--- src/rtl/alu_seq_pkg.sv ---
// Shared types and constants for the ALU operation sequencer.
package alu_seq_pkg;

  localparam logic [1:0] OP_ADD = 2'b00;
  localparam logic [1:0] OP_MUL = 2'b01;
  localparam logic [1:0] OP_XOR = 2'b10;
  localparam logic [1:0] OP_SHL = 2'b11;

  typedef enum logic [1:0] {
    StIdle,
    StIssue,
    StResp
  } seq_state_e;

  // Tag width is a module parameter, so the tag is stored alongside this record.
  typedef struct packed {
    logic [1:0] op;
    logic [7:0] a;
    logic [7:0] b;
  } alu_cmd_t;

endpackage

--- src/rtl/alu_seq_fifo.sv ---
// Synchronous first-word-fall-through FIFO with full/empty flags.
module alu_seq_fifo #(
  parameter int unsigned Width = 8,
  parameter int unsigned Depth = 2
) (
  input  logic             clk,
  input  logic             rst_n,
  input  logic             push_i,
  input  logic [Width-1:0] wdata_i,
  input  logic             pop_i,
  output logic [Width-1:0] rdata_o,
  output logic             full_o,
  output logic             empty_o
);

  localparam int unsigned PtrW = (Depth > 1) ? $clog2(Depth) : 1;
  localparam logic [PtrW:0] DepthCnt = Depth[PtrW:0];

  logic [Width-1:0] mem_q [Depth];
  logic [PtrW-1:0]  wr_ptr_q, rd_ptr_q;
  logic [PtrW:0]    count_q;
  logic             push_ok, pop_ok;

  assign full_o  = (count_q == DepthCnt);
  assign empty_o = (count_q == '0);
  assign push_ok = push_i & ~full_o;
  assign pop_ok  = pop_i & ~empty_o;
  assign rdata_o = mem_q[rd_ptr_q];

  always_ff @(posedge clk) begin
    if (push_ok) begin
      mem_q[wr_ptr_q] <= wdata_i;
    end
  end

  // Depth is a power of two, so pointers wrap naturally.
  always_ff @(posedge clk or negedge rst_n) begin
    if (!rst_n) begin
      wr_ptr_q <= '0;
      rd_ptr_q <= '0;
      count_q  <= '0;
    end else begin
      if (push_ok) wr_ptr_q <= wr_ptr_q + PtrW'(1);
      if (pop_ok)  rd_ptr_q <= rd_ptr_q + PtrW'(1);
      case ({push_ok, pop_ok})
        2'b10:   count_q <= count_q + (PtrW + 1)'(1);
        2'b01:   count_q <= count_q - (PtrW + 1)'(1);
        default: count_q <= count_q;
      endcase
    end
  end

endmodule

--- src/rtl/alu_op_sequencer.sv ---
// Buffers tagged ALU commands, drives a combinational ALU from registers and returns
// results in order. Define ALU_SEQ_STATS_EN to add the 16-bit op_count_o response counter.
module alu_op_sequencer
  import alu_seq_pkg::*;
#(
  parameter int unsigned TagW      = 4,
  parameter int unsigned FifoDepth = 2
) (
  input  logic            clk,
  input  logic            rst_n,
  input  logic            cmd_valid_i,
  output logic            cmd_ready_o,
  input  logic [1:0]      cmd_op_i,
  input  logic [7:0]      cmd_a_i,
  input  logic [7:0]      cmd_b_i,
  input  logic [TagW-1:0] cmd_tag_i,
  output logic [7:0]      alu_a_o,
  output logic [7:0]      alu_b_o,
  output logic [1:0]      alu_sel_o,
  input  logic [7:0]      alu_out_i,
  input  logic            alu_carry_i,
  input  logic            alu_zero_i,
  output logic            rsp_valid_o,
  input  logic            rsp_ready_i,
  output logic [7:0]      rsp_data_o,
  output logic            rsp_carry_o,
  output logic            rsp_zero_o,
  output logic [TagW-1:0] rsp_tag_o,
  output logic            busy_o
`ifdef ALU_SEQ_STATS_EN
  ,
  output logic [15:0]     op_count_o
`endif
);

  localparam int unsigned CmdW = $bits(alu_cmd_t) + TagW;

  seq_state_e      state_q;
  logic [7:0]      alu_a_q, alu_b_q;
  logic [1:0]      alu_sel_q;
  logic [TagW-1:0] tag_q;
  logic            rsp_valid_q, rsp_carry_q, rsp_zero_q;
  logic [7:0]      rsp_data_q;
  logic [TagW-1:0] rsp_tag_q;

  logic [CmdW-1:0] fifo_wdata, fifo_rdata;
  logic            fifo_full, fifo_empty;
  alu_cmd_t        head_cmd;
  logic [TagW-1:0] head_tag;
  logic            pop;

  assign fifo_wdata           = {cmd_tag_i, cmd_op_i, cmd_a_i, cmd_b_i};
  assign {head_tag, head_cmd} = fifo_rdata;

  alu_seq_fifo #(
    .Width (CmdW),
    .Depth (FifoDepth)
  ) u_fifo (
    .clk     (clk),
    .rst_n   (rst_n),
    .push_i  (cmd_valid_i),
    .wdata_i (fifo_wdata),
    .pop_i   (pop),
    .rdata_o (fifo_rdata),
    .full_o  (fifo_full),
    .empty_o (fifo_empty)
  );

  // Pop either from idle or when the current response is consumed.
  assign pop = ~fifo_empty &
               ((state_q == StIdle) | ((state_q == StResp) & rsp_ready_i));

  always_ff @(posedge clk or negedge rst_n) begin
    if (!rst_n) begin
      state_q     <= StIdle;
      alu_a_q     <= '0;
      alu_b_q     <= '0;
      alu_sel_q   <= '0;
      tag_q       <= '0;
      rsp_valid_q <= 1'b0;
      rsp_data_q  <= '0;
      rsp_carry_q <= 1'b0;
      rsp_zero_q  <= 1'b0;
      rsp_tag_q   <= '0;
    end else begin
      if (pop) begin
        alu_a_q   <= head_cmd.a;
        alu_b_q   <= head_cmd.b;
        alu_sel_q <= head_cmd.op;
        tag_q     <= head_tag;
      end
      case (state_q)
        StIdle: begin
          if (pop) state_q <= StIssue;
        end
        StIssue: begin
          rsp_data_q  <= alu_out_i;
          rsp_zero_q  <= alu_zero_i;
          rsp_carry_q <= alu_carry_i & (alu_sel_q == OP_ADD);
          rsp_tag_q   <= tag_q;
          rsp_valid_q <= 1'b1;
          state_q     <= StResp;
        end
        StResp: begin
          if (rsp_ready_i) begin
            rsp_valid_q <= 1'b0;
            state_q     <= pop ? StIssue : StIdle;
          end
        end
        default: state_q <= StIdle;
      endcase
    end
  end

`ifdef ALU_SEQ_STATS_EN
  logic [15:0] op_count_q;

  always_ff @(posedge clk or negedge rst_n) begin
    if (!rst_n) begin
      op_count_q <= '0;
    end else if (rsp_valid_q && rsp_ready_i) begin
      op_count_q <= op_count_q + 16'd1;
    end
  end

  assign op_count_o = op_count_q;
`endif

  assign cmd_ready_o = ~fifo_full;
  assign alu_a_o     = alu_a_q;
  assign alu_b_o     = alu_b_q;
  assign alu_sel_o   = alu_sel_q;
  assign rsp_valid_o = rsp_valid_q;
  assign rsp_data_o  = rsp_data_q;
  assign rsp_carry_o = rsp_carry_q;
  assign rsp_zero_o  = rsp_zero_q;
  assign rsp_tag_o   = rsp_tag_q;
  assign busy_o      = (state_q != StIdle) | ~fifo_empty;

endmodule

--- config.mk ---
export PLATFORM = ihp-sg13g2
export DESIGN_NAME = alu_op_sequencer
export DESIGN_NICKNAME = d
export VERILOG_FILES = /design/src/rtl/alu_seq_pkg.sv /design/src/rtl/alu_seq_fifo.sv /design/src/rtl/alu_op_sequencer.sv
export SDC_FILE = /design/constraint.sdc
export NUM_CORES = 1
export LEC_CHECK = 0
export BUFFER_PORTS_ARGS = -buffer_cell sg13g2_buf_2
export CORE_MARGIN = 20
export CORE_UTILIZATION = 41
export DETAILED_ROUTE_END_ITERATION = 12
export GPL_ROUTABILITY_DRIVEN = 0
export GPL_TIMING_DRIVEN = 1
export PLACE_DENSITY = 0.6
export SLEW_MARGIN = 20
export SYNTH_ARGS = -nofsm -noshare
export SYNTH_HDL_FRONTEND = slang
export SYNTH_HIERARCHICAL = 1
export SYNTH_SLANG_ARGS = --single-unit
--- constraint.sdc ---
create_clock -name clk -period 1.3 [get_ports clk]
set_input_delay 0 -clock clk [delete_from_list [all_inputs] [get_ports clk]]
set_output_delay 0 -clock clk [all_outputs]
set_load 0.1 [all_outputs]
==> results of run 1 <==
==> final timing paths <==
| check | slack, ps | cells after the start | endpoint |
|---|---|---|---|
| setup / recovery | 150 | 4 | tag_q[1]$_DFFE_PN0P_ |
| hold / removal | 220 | 4 | rsp_carry_o$_DFFE_PN0P_ |
| setup reg to reg | 150 | 4 | tag_q[1]$_DFFE_PN0P_ |
| hold reg to reg | 300 | 1 | rsp_valid_o$_DFFE_PN0P_ |
| max in group asynchronous | 590 | 4 | alu_b_o[5]$_DFFE_PN0P_ |
| min in group asynchronous | 280 | 2 | rsp_zero_o$_DFFE_PN0P_ |
==> cells by family (layout without fill, tap and decap cells) <==
| group | after synthesis | after routing | synth area share [%] |
|---|---|---|---|
| AO/OA/AOI/OAI | 11 | 11 | 1.64 |
| buffers and inverters | 17 | 162 | 3.25 |
| other | 1 | 44 | 0.109 |
| flip-flops | 87 | 87 | 64.3 |
| AND/OR/NAND/NOR | 17 | 17 | 2.74 |
| multiplexers | 101 | 101 | 27.8 |
| XOR/XNOR | 1 | 1 | 0.219 |
==> per-stage QoR <==
step                hold WS, ps  utilization, %  worst slack [ps]
floorplan                  97.0               -               277
global placement            169            49.6               205
detailed placement          176            49.6               160
CTS                         207            56.2               148
global route                199            56.2              73.8
finish                      221            56.2               153
==> where the power goes <==
part / internal, uW / switching, uW / total [uW]
combinational: 1940 / 2760 / 4700
clock: 948 / 661 / 1610
sequential: 5520 / 494 / 6020
total: 8410 / 3920 / 12300
==> state kept, by name (all words and copies together), names as in the netlist, 2 cells and up <==
register and cells:
alu_a_o 8, alu_b_o 8, alu_sel_o 2, rsp_data_o 8
rsp_tag_o 4, state_q 2, tag_q 4, u_fifo/count_q 2
u_fifo/mem_q 44
==> area by class of cell <==
cell class,instances,area (um2),share of cell area (%)
sequential,87,4260,49.5
multi-input combinational,130,2150,25.0
timing repair buffer,130,1410,16.3
clock buffer,17,392,4.55
tie,44,319,3.71
clock inverter,9,49.0,0.569
inverter,6,32.7,0.379
==> Yosys cell counts (3+ instances only) <==
library cell,n
mux2_1,95
dfrbpq_1,87
buf_8,6
inv_1,6
mux2_2,6
o21ai_1,5
a21oi_1,3
buf_2,3
nor2_1,3
nor3_2,3
==> per-layer routing <==
| metal | up-vias | track usage [%] | share of wire [%] |
|---|---|---|---|
| Metal4 | 0 | 0 | 0.047 |
| Metal3 | 2 | 9.23 | 47 |
| Metal5 | - | 0 | 0 |
| Metal1 | 1233 | - | - |
| Metal2 | 941 | 12.8 | 53 |
==> worst max-delay path, cell delays in order (launching register included) <==
cell	delay [ps]
dfrbpq_1	260
nor2_1	120
nor3_2	230
buf_2	220
mux2_2	210
==> impl_metrics.env, run 1 <==
export IMPL_status="complete, but fails checks"
export IMPL_violations="fanout limit"
export IMPL_finalHoldViolCount=0
export IMPL_syn_cell_area_um2=6630
export IMPL_reg2reg_from="u_fifo/count_q[0]$_DFFE_PN0P_"
export IMPL_ctsLongestPathBuffers=2
export IMPL_slew_headroom_pct=90.0
export IMPL_drt_wl_total_um=10700
export IMPL_hold_path_startpoint="alu_carry_i"
export IMPL_grt_max_degree=17
export IMPL_dpl_cell_area_um2=7600
export IMPL_place_inst=362
export IMPL_yosysSeqAreaShare_pct=64.3
export IMPL_finalNonFillerCells=423
export IMPL_layout_commonest_cell="mux2_1"
export IMPL_syn_to_final_growth_pct=29.8
export IMPL_mostFrequentLayoutCells="mux2_1, dfrbpq_1, buf_2, tiehi, dlygate4sd3_1"
export IMPL_critPathLaunchType="flop"
export IMPL_yosys_area_top_type_share_pct=64.3
export IMPL_h_tree_depth=4
export IMPL_critPathLaunch="u_fifo/count_q[0]$_DFFE_PN0P_"
export IMPL_first_pass_iters=4
export IMPL_viasPerCell=5.14
export IMPL_yosysWarnings=4
export IMPL_cts_tree="built"
export IMPL_cts_resized=0
export IMPL_synthesis_instances=235
export IMPL_track_usage_pct=5.42
export IMPL_hp_class="in2reg"
export IMPL_finalCritPeriodShare_pct=88.2
export IMPL_cts_setup_buffers=0
export IMPL_drt_iter0_markers=55
export IMPL_taps=0
export IMPL_routedWlPerCell_um=25.4
export IMPL_synth_top_cell_by_area="dfrbpq_1"
export IMPL_die_area_um2=28000
export IMPL_grt_pass1_vias=2543
export IMPL_post_dp_hpwl_um=7890
export IMPL_synth_area_top_cells="dfrbpq_1, mux2_1, buf_8"
export IMPL_cts_buffers=17
export IMPL_ys_seq_elements=87
export IMPL_skew_ps=3.97
export IMPL_floorplan_initialDensity_pct=43.3
export IMPL_crit_type="reg2reg"
export IMPL_p_leak_uw=0.483
export IMPL_cp_max_fo=8
export IMPL_p_per_area_nw_per_um2=1430
export IMPL_tns_ps=0
export IMPL_finalInstanceArea_um2=8610
export IMPL_dieHeight_um=167
export IMPL_antenna_found_initial=0
export IMPL_wl_metal2_um=5690
export IMPL_syn_avg_cell_area_um2=28.2
export IMPL_vias=2176
export IMPL_fillers=797
export IMPL_fmax_ghz=0.872
export IMPL_antenna_left=0
export IMPL_cap_violations=0
export IMPL_routed_wl_metal4_um=5
export IMPL_ys_flop_type="dfrbpq_1"
export IMPL_io_buffers=70
export IMPL_clock_latency_ps=330
export IMPL_final_min_clock_period_ps=1150
export IMPL_cts_clk_slew_worst_paths_ps=30
export IMPL_rsz0062_at_grt="no"
export IMPL_worst_pin_slew_ps=252
export IMPL_ios=71
export IMPL_rows=32
export IMPL_wl_metal3_um=5050
export IMPL_drv_slew=0
export IMPL_grt_first_pass_wirelength_um=16900
export IMPL_arrival_ps=1360
export IMPL_finalSetupViolCount=0
export IMPL_cts_sinks=87
export IMPL_overflow=0
export IMPL_power_total_uw=12300
export IMPL_die_w_um=167
export IMPL_crit_path_end_kind="flop"
export IMPL_worstPathRequired_ps=1520
export IMPL_route_detailed_drc=0
export IMPL_finalNetCount=452
export IMPL_ctsHoldBuffers=35
export IMPL_ys_types=22
export IMPL_core_area_um2=15300
export IMPL_drv_fanout=1
export IMPL_antenna_cells=0
export IMPL_ir_worst_vdd_mv=20.5
export IMPL_drive_above_1_share_pct=24.8
export IMPL_clockRootBuffer="buf_4"
Power figures use the tool's default switching activity.
==> inputs of run 2 (changes only) <==
--- a/config.mk
+++ b/config.mk
@@ -7,11 +7,12 @@
 export LEC_CHECK = 0
 export BUFFER_PORTS_ARGS = -buffer_cell sg13g2_buf_2
 export CORE_MARGIN = 20
-export CORE_UTILIZATION = 41
+export CORE_UTILIZATION = 45
+export CTS_BUF_LIST = sg13g2_buf_16
 export DETAILED_ROUTE_END_ITERATION = 12
 export GPL_ROUTABILITY_DRIVEN = 0
 export GPL_TIMING_DRIVEN = 1
-export PLACE_DENSITY = 0.6
+export PLACE_DENSITY = 0.65
 export SLEW_MARGIN = 20
 export SYNTH_ARGS = -nofsm -noshare
 export SYNTH_HDL_FRONTEND = slang
==> run 2 against run 1 <==
Net effect:
- the flow still finishes with violations (fanout limit)
- critical path depth up 3
- flip-flop and latch count unchanged
- clock power rose by 68%
- combinational power hardly changed
- die area down 6.8%
- global-route usage up 0.11 points
- sequential share of layout area fell by 1.9 points
- cell count is 0.47% lower
- register-to-register slack better by 20 ps
==> impl_metrics.env, run 2 (synthesis gave the netlist of run 1 again) <==
export IMPL_status="complete, but fails checks"
export IMPL_violations="fanout limit"
export IMPL_skew_ps=3.33
export IMPL_hp_class="in2reg"
export IMPL_worstPathCellList="nor2_1 -> nor3_2 -> buf_1 -> buf_2 -> nor2_1 -> a21oi_1 -> o21ai_1"
export IMPL_clockRootBuffer="buf_16"
export IMPL_ctsLongestPathBuffers=2
export IMPL_fillers=644
export IMPL_fmax_ghz=0.885
export IMPL_ir_worst_vdd_mv=20.7
export IMPL_track_usage_pct=5.52
export IMPL_p_per_area_nw_per_um2=1500
export IMPL_slowest_delay_ps=250
export IMPL_cap_violations=0
export IMPL_path_common_cell="nor2_1"
export IMPL_critPathLaunchType="flop"
export IMPL_grt_max_degree=17
export IMPL_cp_max_fo=8
export IMPL_regMostFlops="u_fifo/mem_q"
export IMPL_fin_hold_ws_ps=15.1
export IMPL_cts_resized=0
export IMPL_p_comb_share_pct=35.1
export IMPL_mostFrequentLayoutCells="mux2_1, dfrbpq_1, buf_2, tiehi, dlygate4sd3_1"
export IMPL_post_dp_hpwl_um=7930
export IMPL_route_detailed_drc=0
export IMPL_finalNetCount=450
export IMPL_finalHoldViolCount=0
export IMPL_slew_headroom_pct=90.7
export IMPL_drv_slew=0
export IMPL_die_w_um=161
export IMPL_largest_reg_flops=44
export IMPL_drv_fanout=1
export IMPL_syn_to_final_growth_pct=35.1
export IMPL_switching_share_pct=30.1
export IMPL_die_area_um2=26100
export IMPL_vias=2150
export IMPL_final_min_clock_period_ps=1130
export IMPL_cts_tree="built"
export IMPL_h_tree_depth=4
export IMPL_antenna_left=0
export IMPL_layout_commonest_cell="mux2_1"
export IMPL_cts_clk_slew_worst_paths_ps=20
export IMPL_cts_sinks=87
export IMPL_rsz0062_at_grt="no"
export IMPL_first_pass_iters=6
export IMPL_taps=0
export IMPL_finalCritPeriodShare_pct=86.9
export IMPL_grt_pass1_vias=2464
export IMPL_drt_iter0_markers=31
export IMPL_crit_slowest_cell="dfrbpq_1"
export IMPL_p_leak_uw=0.408
export IMPL_arrival_ps=1220
export IMPL_worst_pin_slew_ps=232
export IMPL_viasPerCell=5.11
export IMPL_pwr_share_clk_pct=20.2
export IMPL_antenna_found_initial=0
export IMPL_grt_first_pass_wirelength_um=16100
export IMPL_power_switching_uw=4040
export IMPL_cts_buffers=17
export IMPL_clock_latency_ps=210
export IMPL_antenna_cells=0
export IMPL_multi_input_area_um2=2150
export IMPL_drt_wl_total_um=10300
export IMPL_seqCellArea_um2=4260
export IMPL_core_area_um2=14200
export IMPL_dieHeight_um=161
export IMPL_power_frac_seq_pct=44.7
export IMPL_floorplan_initialDensity_pct=46.8
export IMPL_worstPathRequired_ps=1390
export IMPL_drive_above_1_share_pct=24.7
export IMPL_crit_path_end_kind="flop"
export IMPL_ios=71
export IMPL_crit_type="reg2reg"
export IMPL_io_buffers=70
export IMPL_finalSetupViolCount=0
export IMPL_p_int_uw=9400
export IMPL_tns_ps=0
export IMPL_rows=31
export IMPL_routedWlPerCell_um=24.5
export IMPL_overflow=0
-- run 2: cell count changes in the layout (fill, tap and decap cells not counted), sizes merged --
| cell | previous run | this run |
|---|---|---|
| dlygate4sd3 | 35 | 33 |
-- run 2: area by class of cell --
class | count | area share [%]
clock buffer | 17 | 8.61
clock inverter | 9 | 0.547
inverter | 6 | 0.365
multi-input combinational | 130 | 24.0
sequential | 87 | 47.6
tie | 44 | 3.56
timing repair buffer | 128 | 15.4
-- run 2: metal layers --
layer,GRT usage (%),routed length (um)
Metal5,0,0
Metal4,0,21
Metal3,8.78,4540
Metal2,13.9,5760
-- run 2: metrics by stage --
| stage | util (%) | setup WS (ps) | instances | power, uW | cell area (um2) |
|---|---|---|---|---|---|
| floorplan | - | 277 | 278 | 9910 | 6950 |
| global placement | 53.6 | 232 | 362 | 10700 | 7600 |
| detailed placement | 53.6 | 162 | 362 | 10800 | 7600 |
| CTS | 63.2 | 152 | 421 | 13600 | 8960 |
| global route | 63.2 | 67.0 | 421 | 14000 | 8960 |
| finish | 63.2 | 171 | 421 | 13400 | 8960 |
-- run 2: timing repair --
action | CTS | global route
setup buffers | 0 | 0
endpoints found under the hold margin | 56 | 0
hold buffers | 33 | 0
-- run 2: critical path: cells and delay by family (launching register included) --
kind                   cells  cell delay, ps
AND/OR/NAND/NOR            3             280
buffers and inverters      2             320
AO/OA/AOI/OAI              2             150
flip-flops                 1             250
-- run 2: power by group through the flow --
stage	Sequential, uW	Combinational [uW]	Clock [uW]
final	6010	4720	2710
after CTS	6040	4790	2760
after global routing	6130	4990	2850
after global placement	6030	4650	0
after detailed placement	6060	4720	0
after floorplan	7620	2290	0
-- run 2: worst paths after layout --
check / to / cells after the start / startpoint / slack [ps]
hold / removal: state_q[0]$_DFFE_PN0P_ / 3 / rsp_ready_i / 20
min in group asynchronous: alu_b_o[4]$_DFFE_PN0P_ / 2 / rst_n / 370
max in group asynchronous: tag_q[1]$_DFFE_PN0P_ / 4 / rst_n / 480
hold reg to reg: rsp_carry_o$_DFFE_PN0P_ / 2 / rsp_carry_o$_DFFE_PN0P_ / 300
setup / recovery: u_fifo/count_q[0]$_DFFE_PN0P_ / 7 / u_fifo/count_q[0]$_DFFE_PN0P_ / 170
setup reg to reg: u_fifo/count_q[0]$_DFFE_PN0P_ / 7 / u_fifo/count_q[0]$_DFFE_PN0P_ / 170
==> inputs of run 3 (changes only) <==
--- a/config.mk
+++ b/config.mk
@@ -13,7 +13,7 @@
 export GPL_ROUTABILITY_DRIVEN = 0
 export GPL_TIMING_DRIVEN = 1
 export PLACE_DENSITY = 0.65
-export SLEW_MARGIN = 20
+export RECOVER_POWER = 100
 export SYNTH_ARGS = -nofsm -noshare
 export SYNTH_HDL_FRONTEND = slang
 export SYNTH_HIERARCHICAL = 1
==> run 3 against run 2 <==
Net effect:
- the run still ends with fanout limit unresolved
- hold slack worse by 2.1 ps
- final area fell by 0.87%
- core utilization fell by 0.55 points
- global-route usage unchanged
- critical path depth is the same
- clock-buffer cell count unchanged
- wire length shrank 0.39%
- non-clock buffer count is the same
- die area stayed put
- maximum frequency shrank 2.1%
==> impl_metrics.env, run 3 (synthesis gave the netlist of run 1 again) <==
export IMPL_status="complete, but fails checks"
export IMPL_violations="fanout limit"
export IMPL_h_tree_depth=4
export IMPL_arrival_ps=1240
export IMPL_critPathLaunchType="flop"
export IMPL_hold_path_startpoint="rsp_ready_i"
export IMPL_rsz0062_at_grt="no"
export IMPL_die_w_um=161
export IMPL_core_area_um2=14200
export IMPL_ir_worst_vdd_mv=15.0
export IMPL_cts_tree="built"
export IMPL_crit_path_end_kind="flop"
export IMPL_largest_reg_flops=44
export IMPL_p_per_area_nw_per_um2=1500
export IMPL_ctsLongestPathBuffers=2
export IMPL_wl_metal2_um=5750
export IMPL_hp_class="in2reg"
export IMPL_cap_violations=0
export IMPL_route_detailed_drc=0
export IMPL_final_min_clock_period_ps=1150
export IMPL_ctsHoldBuffers=33
export IMPL_wl_metal3_um=4520
export IMPL_finalInstanceArea_um2=8880
export IMPL_tns_ps=0
export IMPL_io_buffers=70
export IMPL_track_usage_pct=5.52
export IMPL_rows=31
export IMPL_grt_pass1_vias=2464
export IMPL_slew_headroom_pct=82.4
export IMPL_clock_latency_ps=210
export IMPL_antenna_found_initial=0
export IMPL_finalCritPeriodShare_pct=88.8
export IMPL_drv_fanout=1
export IMPL_antenna_cells=0
export IMPL_die_area_um2=26100
export IMPL_routedWlPerCell_um=24.4
export IMPL_layout_commonest_cell="mux2_1"
export IMPL_finalNetCount=450
export IMPL_cts_buffers=17
export IMPL_drive_above_1_share_pct=15.4
export IMPL_cts_clk_slew_worst_paths_ps=20
export IMPL_critPathLaunch="u_fifo/count_q[0]$_DFFE_PN0P_"
export IMPL_final_core_util_pct=62.7
export IMPL_taps=0
export IMPL_finalHoldViolCount=0
export IMPL_worst_pin_slew_ps=442
export IMPL_first_pass_iters=6
export IMPL_fmax_ghz=0.866
export IMPL_cp_max_fo=8
export IMPL_post_dp_hpwl_um=7930
export IMPL_mostFrequentLayoutCells="mux2_1, dfrbpq_1, buf_1, tiehi, buf_2"
export IMPL_cts_setup_buffers=0
export IMPL_drv_slew=0
export IMPL_drt_iter0_markers=41
export IMPL_finalSetupViolCount=0
export IMPL_routed_wl_metal4_um=15
export IMPL_regMostFlops="u_fifo/mem_q"
export IMPL_top_layer_used="Metal4"
export IMPL_dieHeight_um=161
export IMPL_syn_to_final_growth_pct=33.9
export IMPL_clockRootBuffer="buf_16"
export IMPL_ff2ff_setup_slack_ps=150
export IMPL_reg2reg_from="u_fifo/count_q[0]$_DFFE_PN0P_"
export IMPL_overflow=0
export IMPL_p_leak_uw=0.409
export IMPL_worstPathRequired_ps=1390
export IMPL_antenna_left=0
export IMPL_grt_first_pass_wirelength_um=16100
export IMPL_cts_resized=0
export IMPL_floorplan_initialDensity_pct=46.8
export IMPL_ios=71
export IMPL_grt_max_degree=17
export IMPL_crit_type="reg2reg"
export IMPL_fillers=660
export IMPL_skew_ps=3.35
export IMPL_drt_wl_total_um=10300
export IMPL_dpl_cell_area_um2=7600
export IMPL_cts_sinks=87
export IMPL_viasPerCell=5.12
export IMPL_vias=2157
run 3: cell count changes in the layout (fill, tap and decap cells not counted):
cell	before	now
buf_1	19	56
buf_2	74	37
nor2b_1	2	3
nor2b_2	2	1
nor3_1	1	2
nor3_2	3	2
run 3: where the power goes:
group	total [uW]	internal (uW)	switching, uW
sequential	5990	5530	460
combinational	4590	1830	2760
clock	2710	1910	807
run 3: stage by stage:
stage / hold slack (ps) / total power, uW / setup slack [ps] / cells
3_5_place_dp: 170 / 10800 / 162 / 362
2_1_floorplan: 97.0 / 9910 / 277 / 278
3_3_place_gp: 171 / 10700 / 232 / 362
5_1_grt: 5.64 / 13800 / 44.2 / 421
4_1_cts: 5.92 / 13600 / 152 / 421
6_report: 13.0 / 13300 / 146 / 421
run 3: worst max-delay path, cell delays in order, from the launching register on:
cell	delay (ps)
dfrbpq_1	240
nor2_1	100
nor3_1	130
buf_1	170
buf_2	170
nor2_1	70
a21oi_1	100
o21ai_1	50
run 3: layout make-up:
type                       instances  area [um2]  area share (%)
inverter                           6        32.7           0.368
clock inverter                     9        49.0           0.552
clock buffer                      17         771            8.68
timing repair buffer             128        1310            14.7
multi-input combinational        130        2140            24.1
sequential                        87        4260            48.0
tie                               44         319            3.60
run 3: routing by layer:
metal | vias up | GRT usage [%]
Metal5 | - | 0
Metal3 | 8 | 8.78
Metal4 | 0 | 0
Metal2 | 916 | 13.9
Metal1 | 1233 | -
run 3: worst paths after layout:
| path | endpoint | cells after the start |
|---|---|---|
| min in group asynchronous | alu_b_o[4]$_DFFE_PN0P_ | 2 |
| worst min register to register | state_q[0]$_DFFE_PN0P_ | 1 |
| max in group asynchronous | tag_q[1]$_DFFE_PN0P_ | 4 |
| worst max-delay path | u_fifo/count_q[0]$_DFFE_PN0P_ | 7 |
| worst min-delay path | state_q[0]$_DFFE_PN0P_ | 3 |
| worst max register to register | u_fifo/count_q[0]$_DFFE_PN0P_ | 7 |
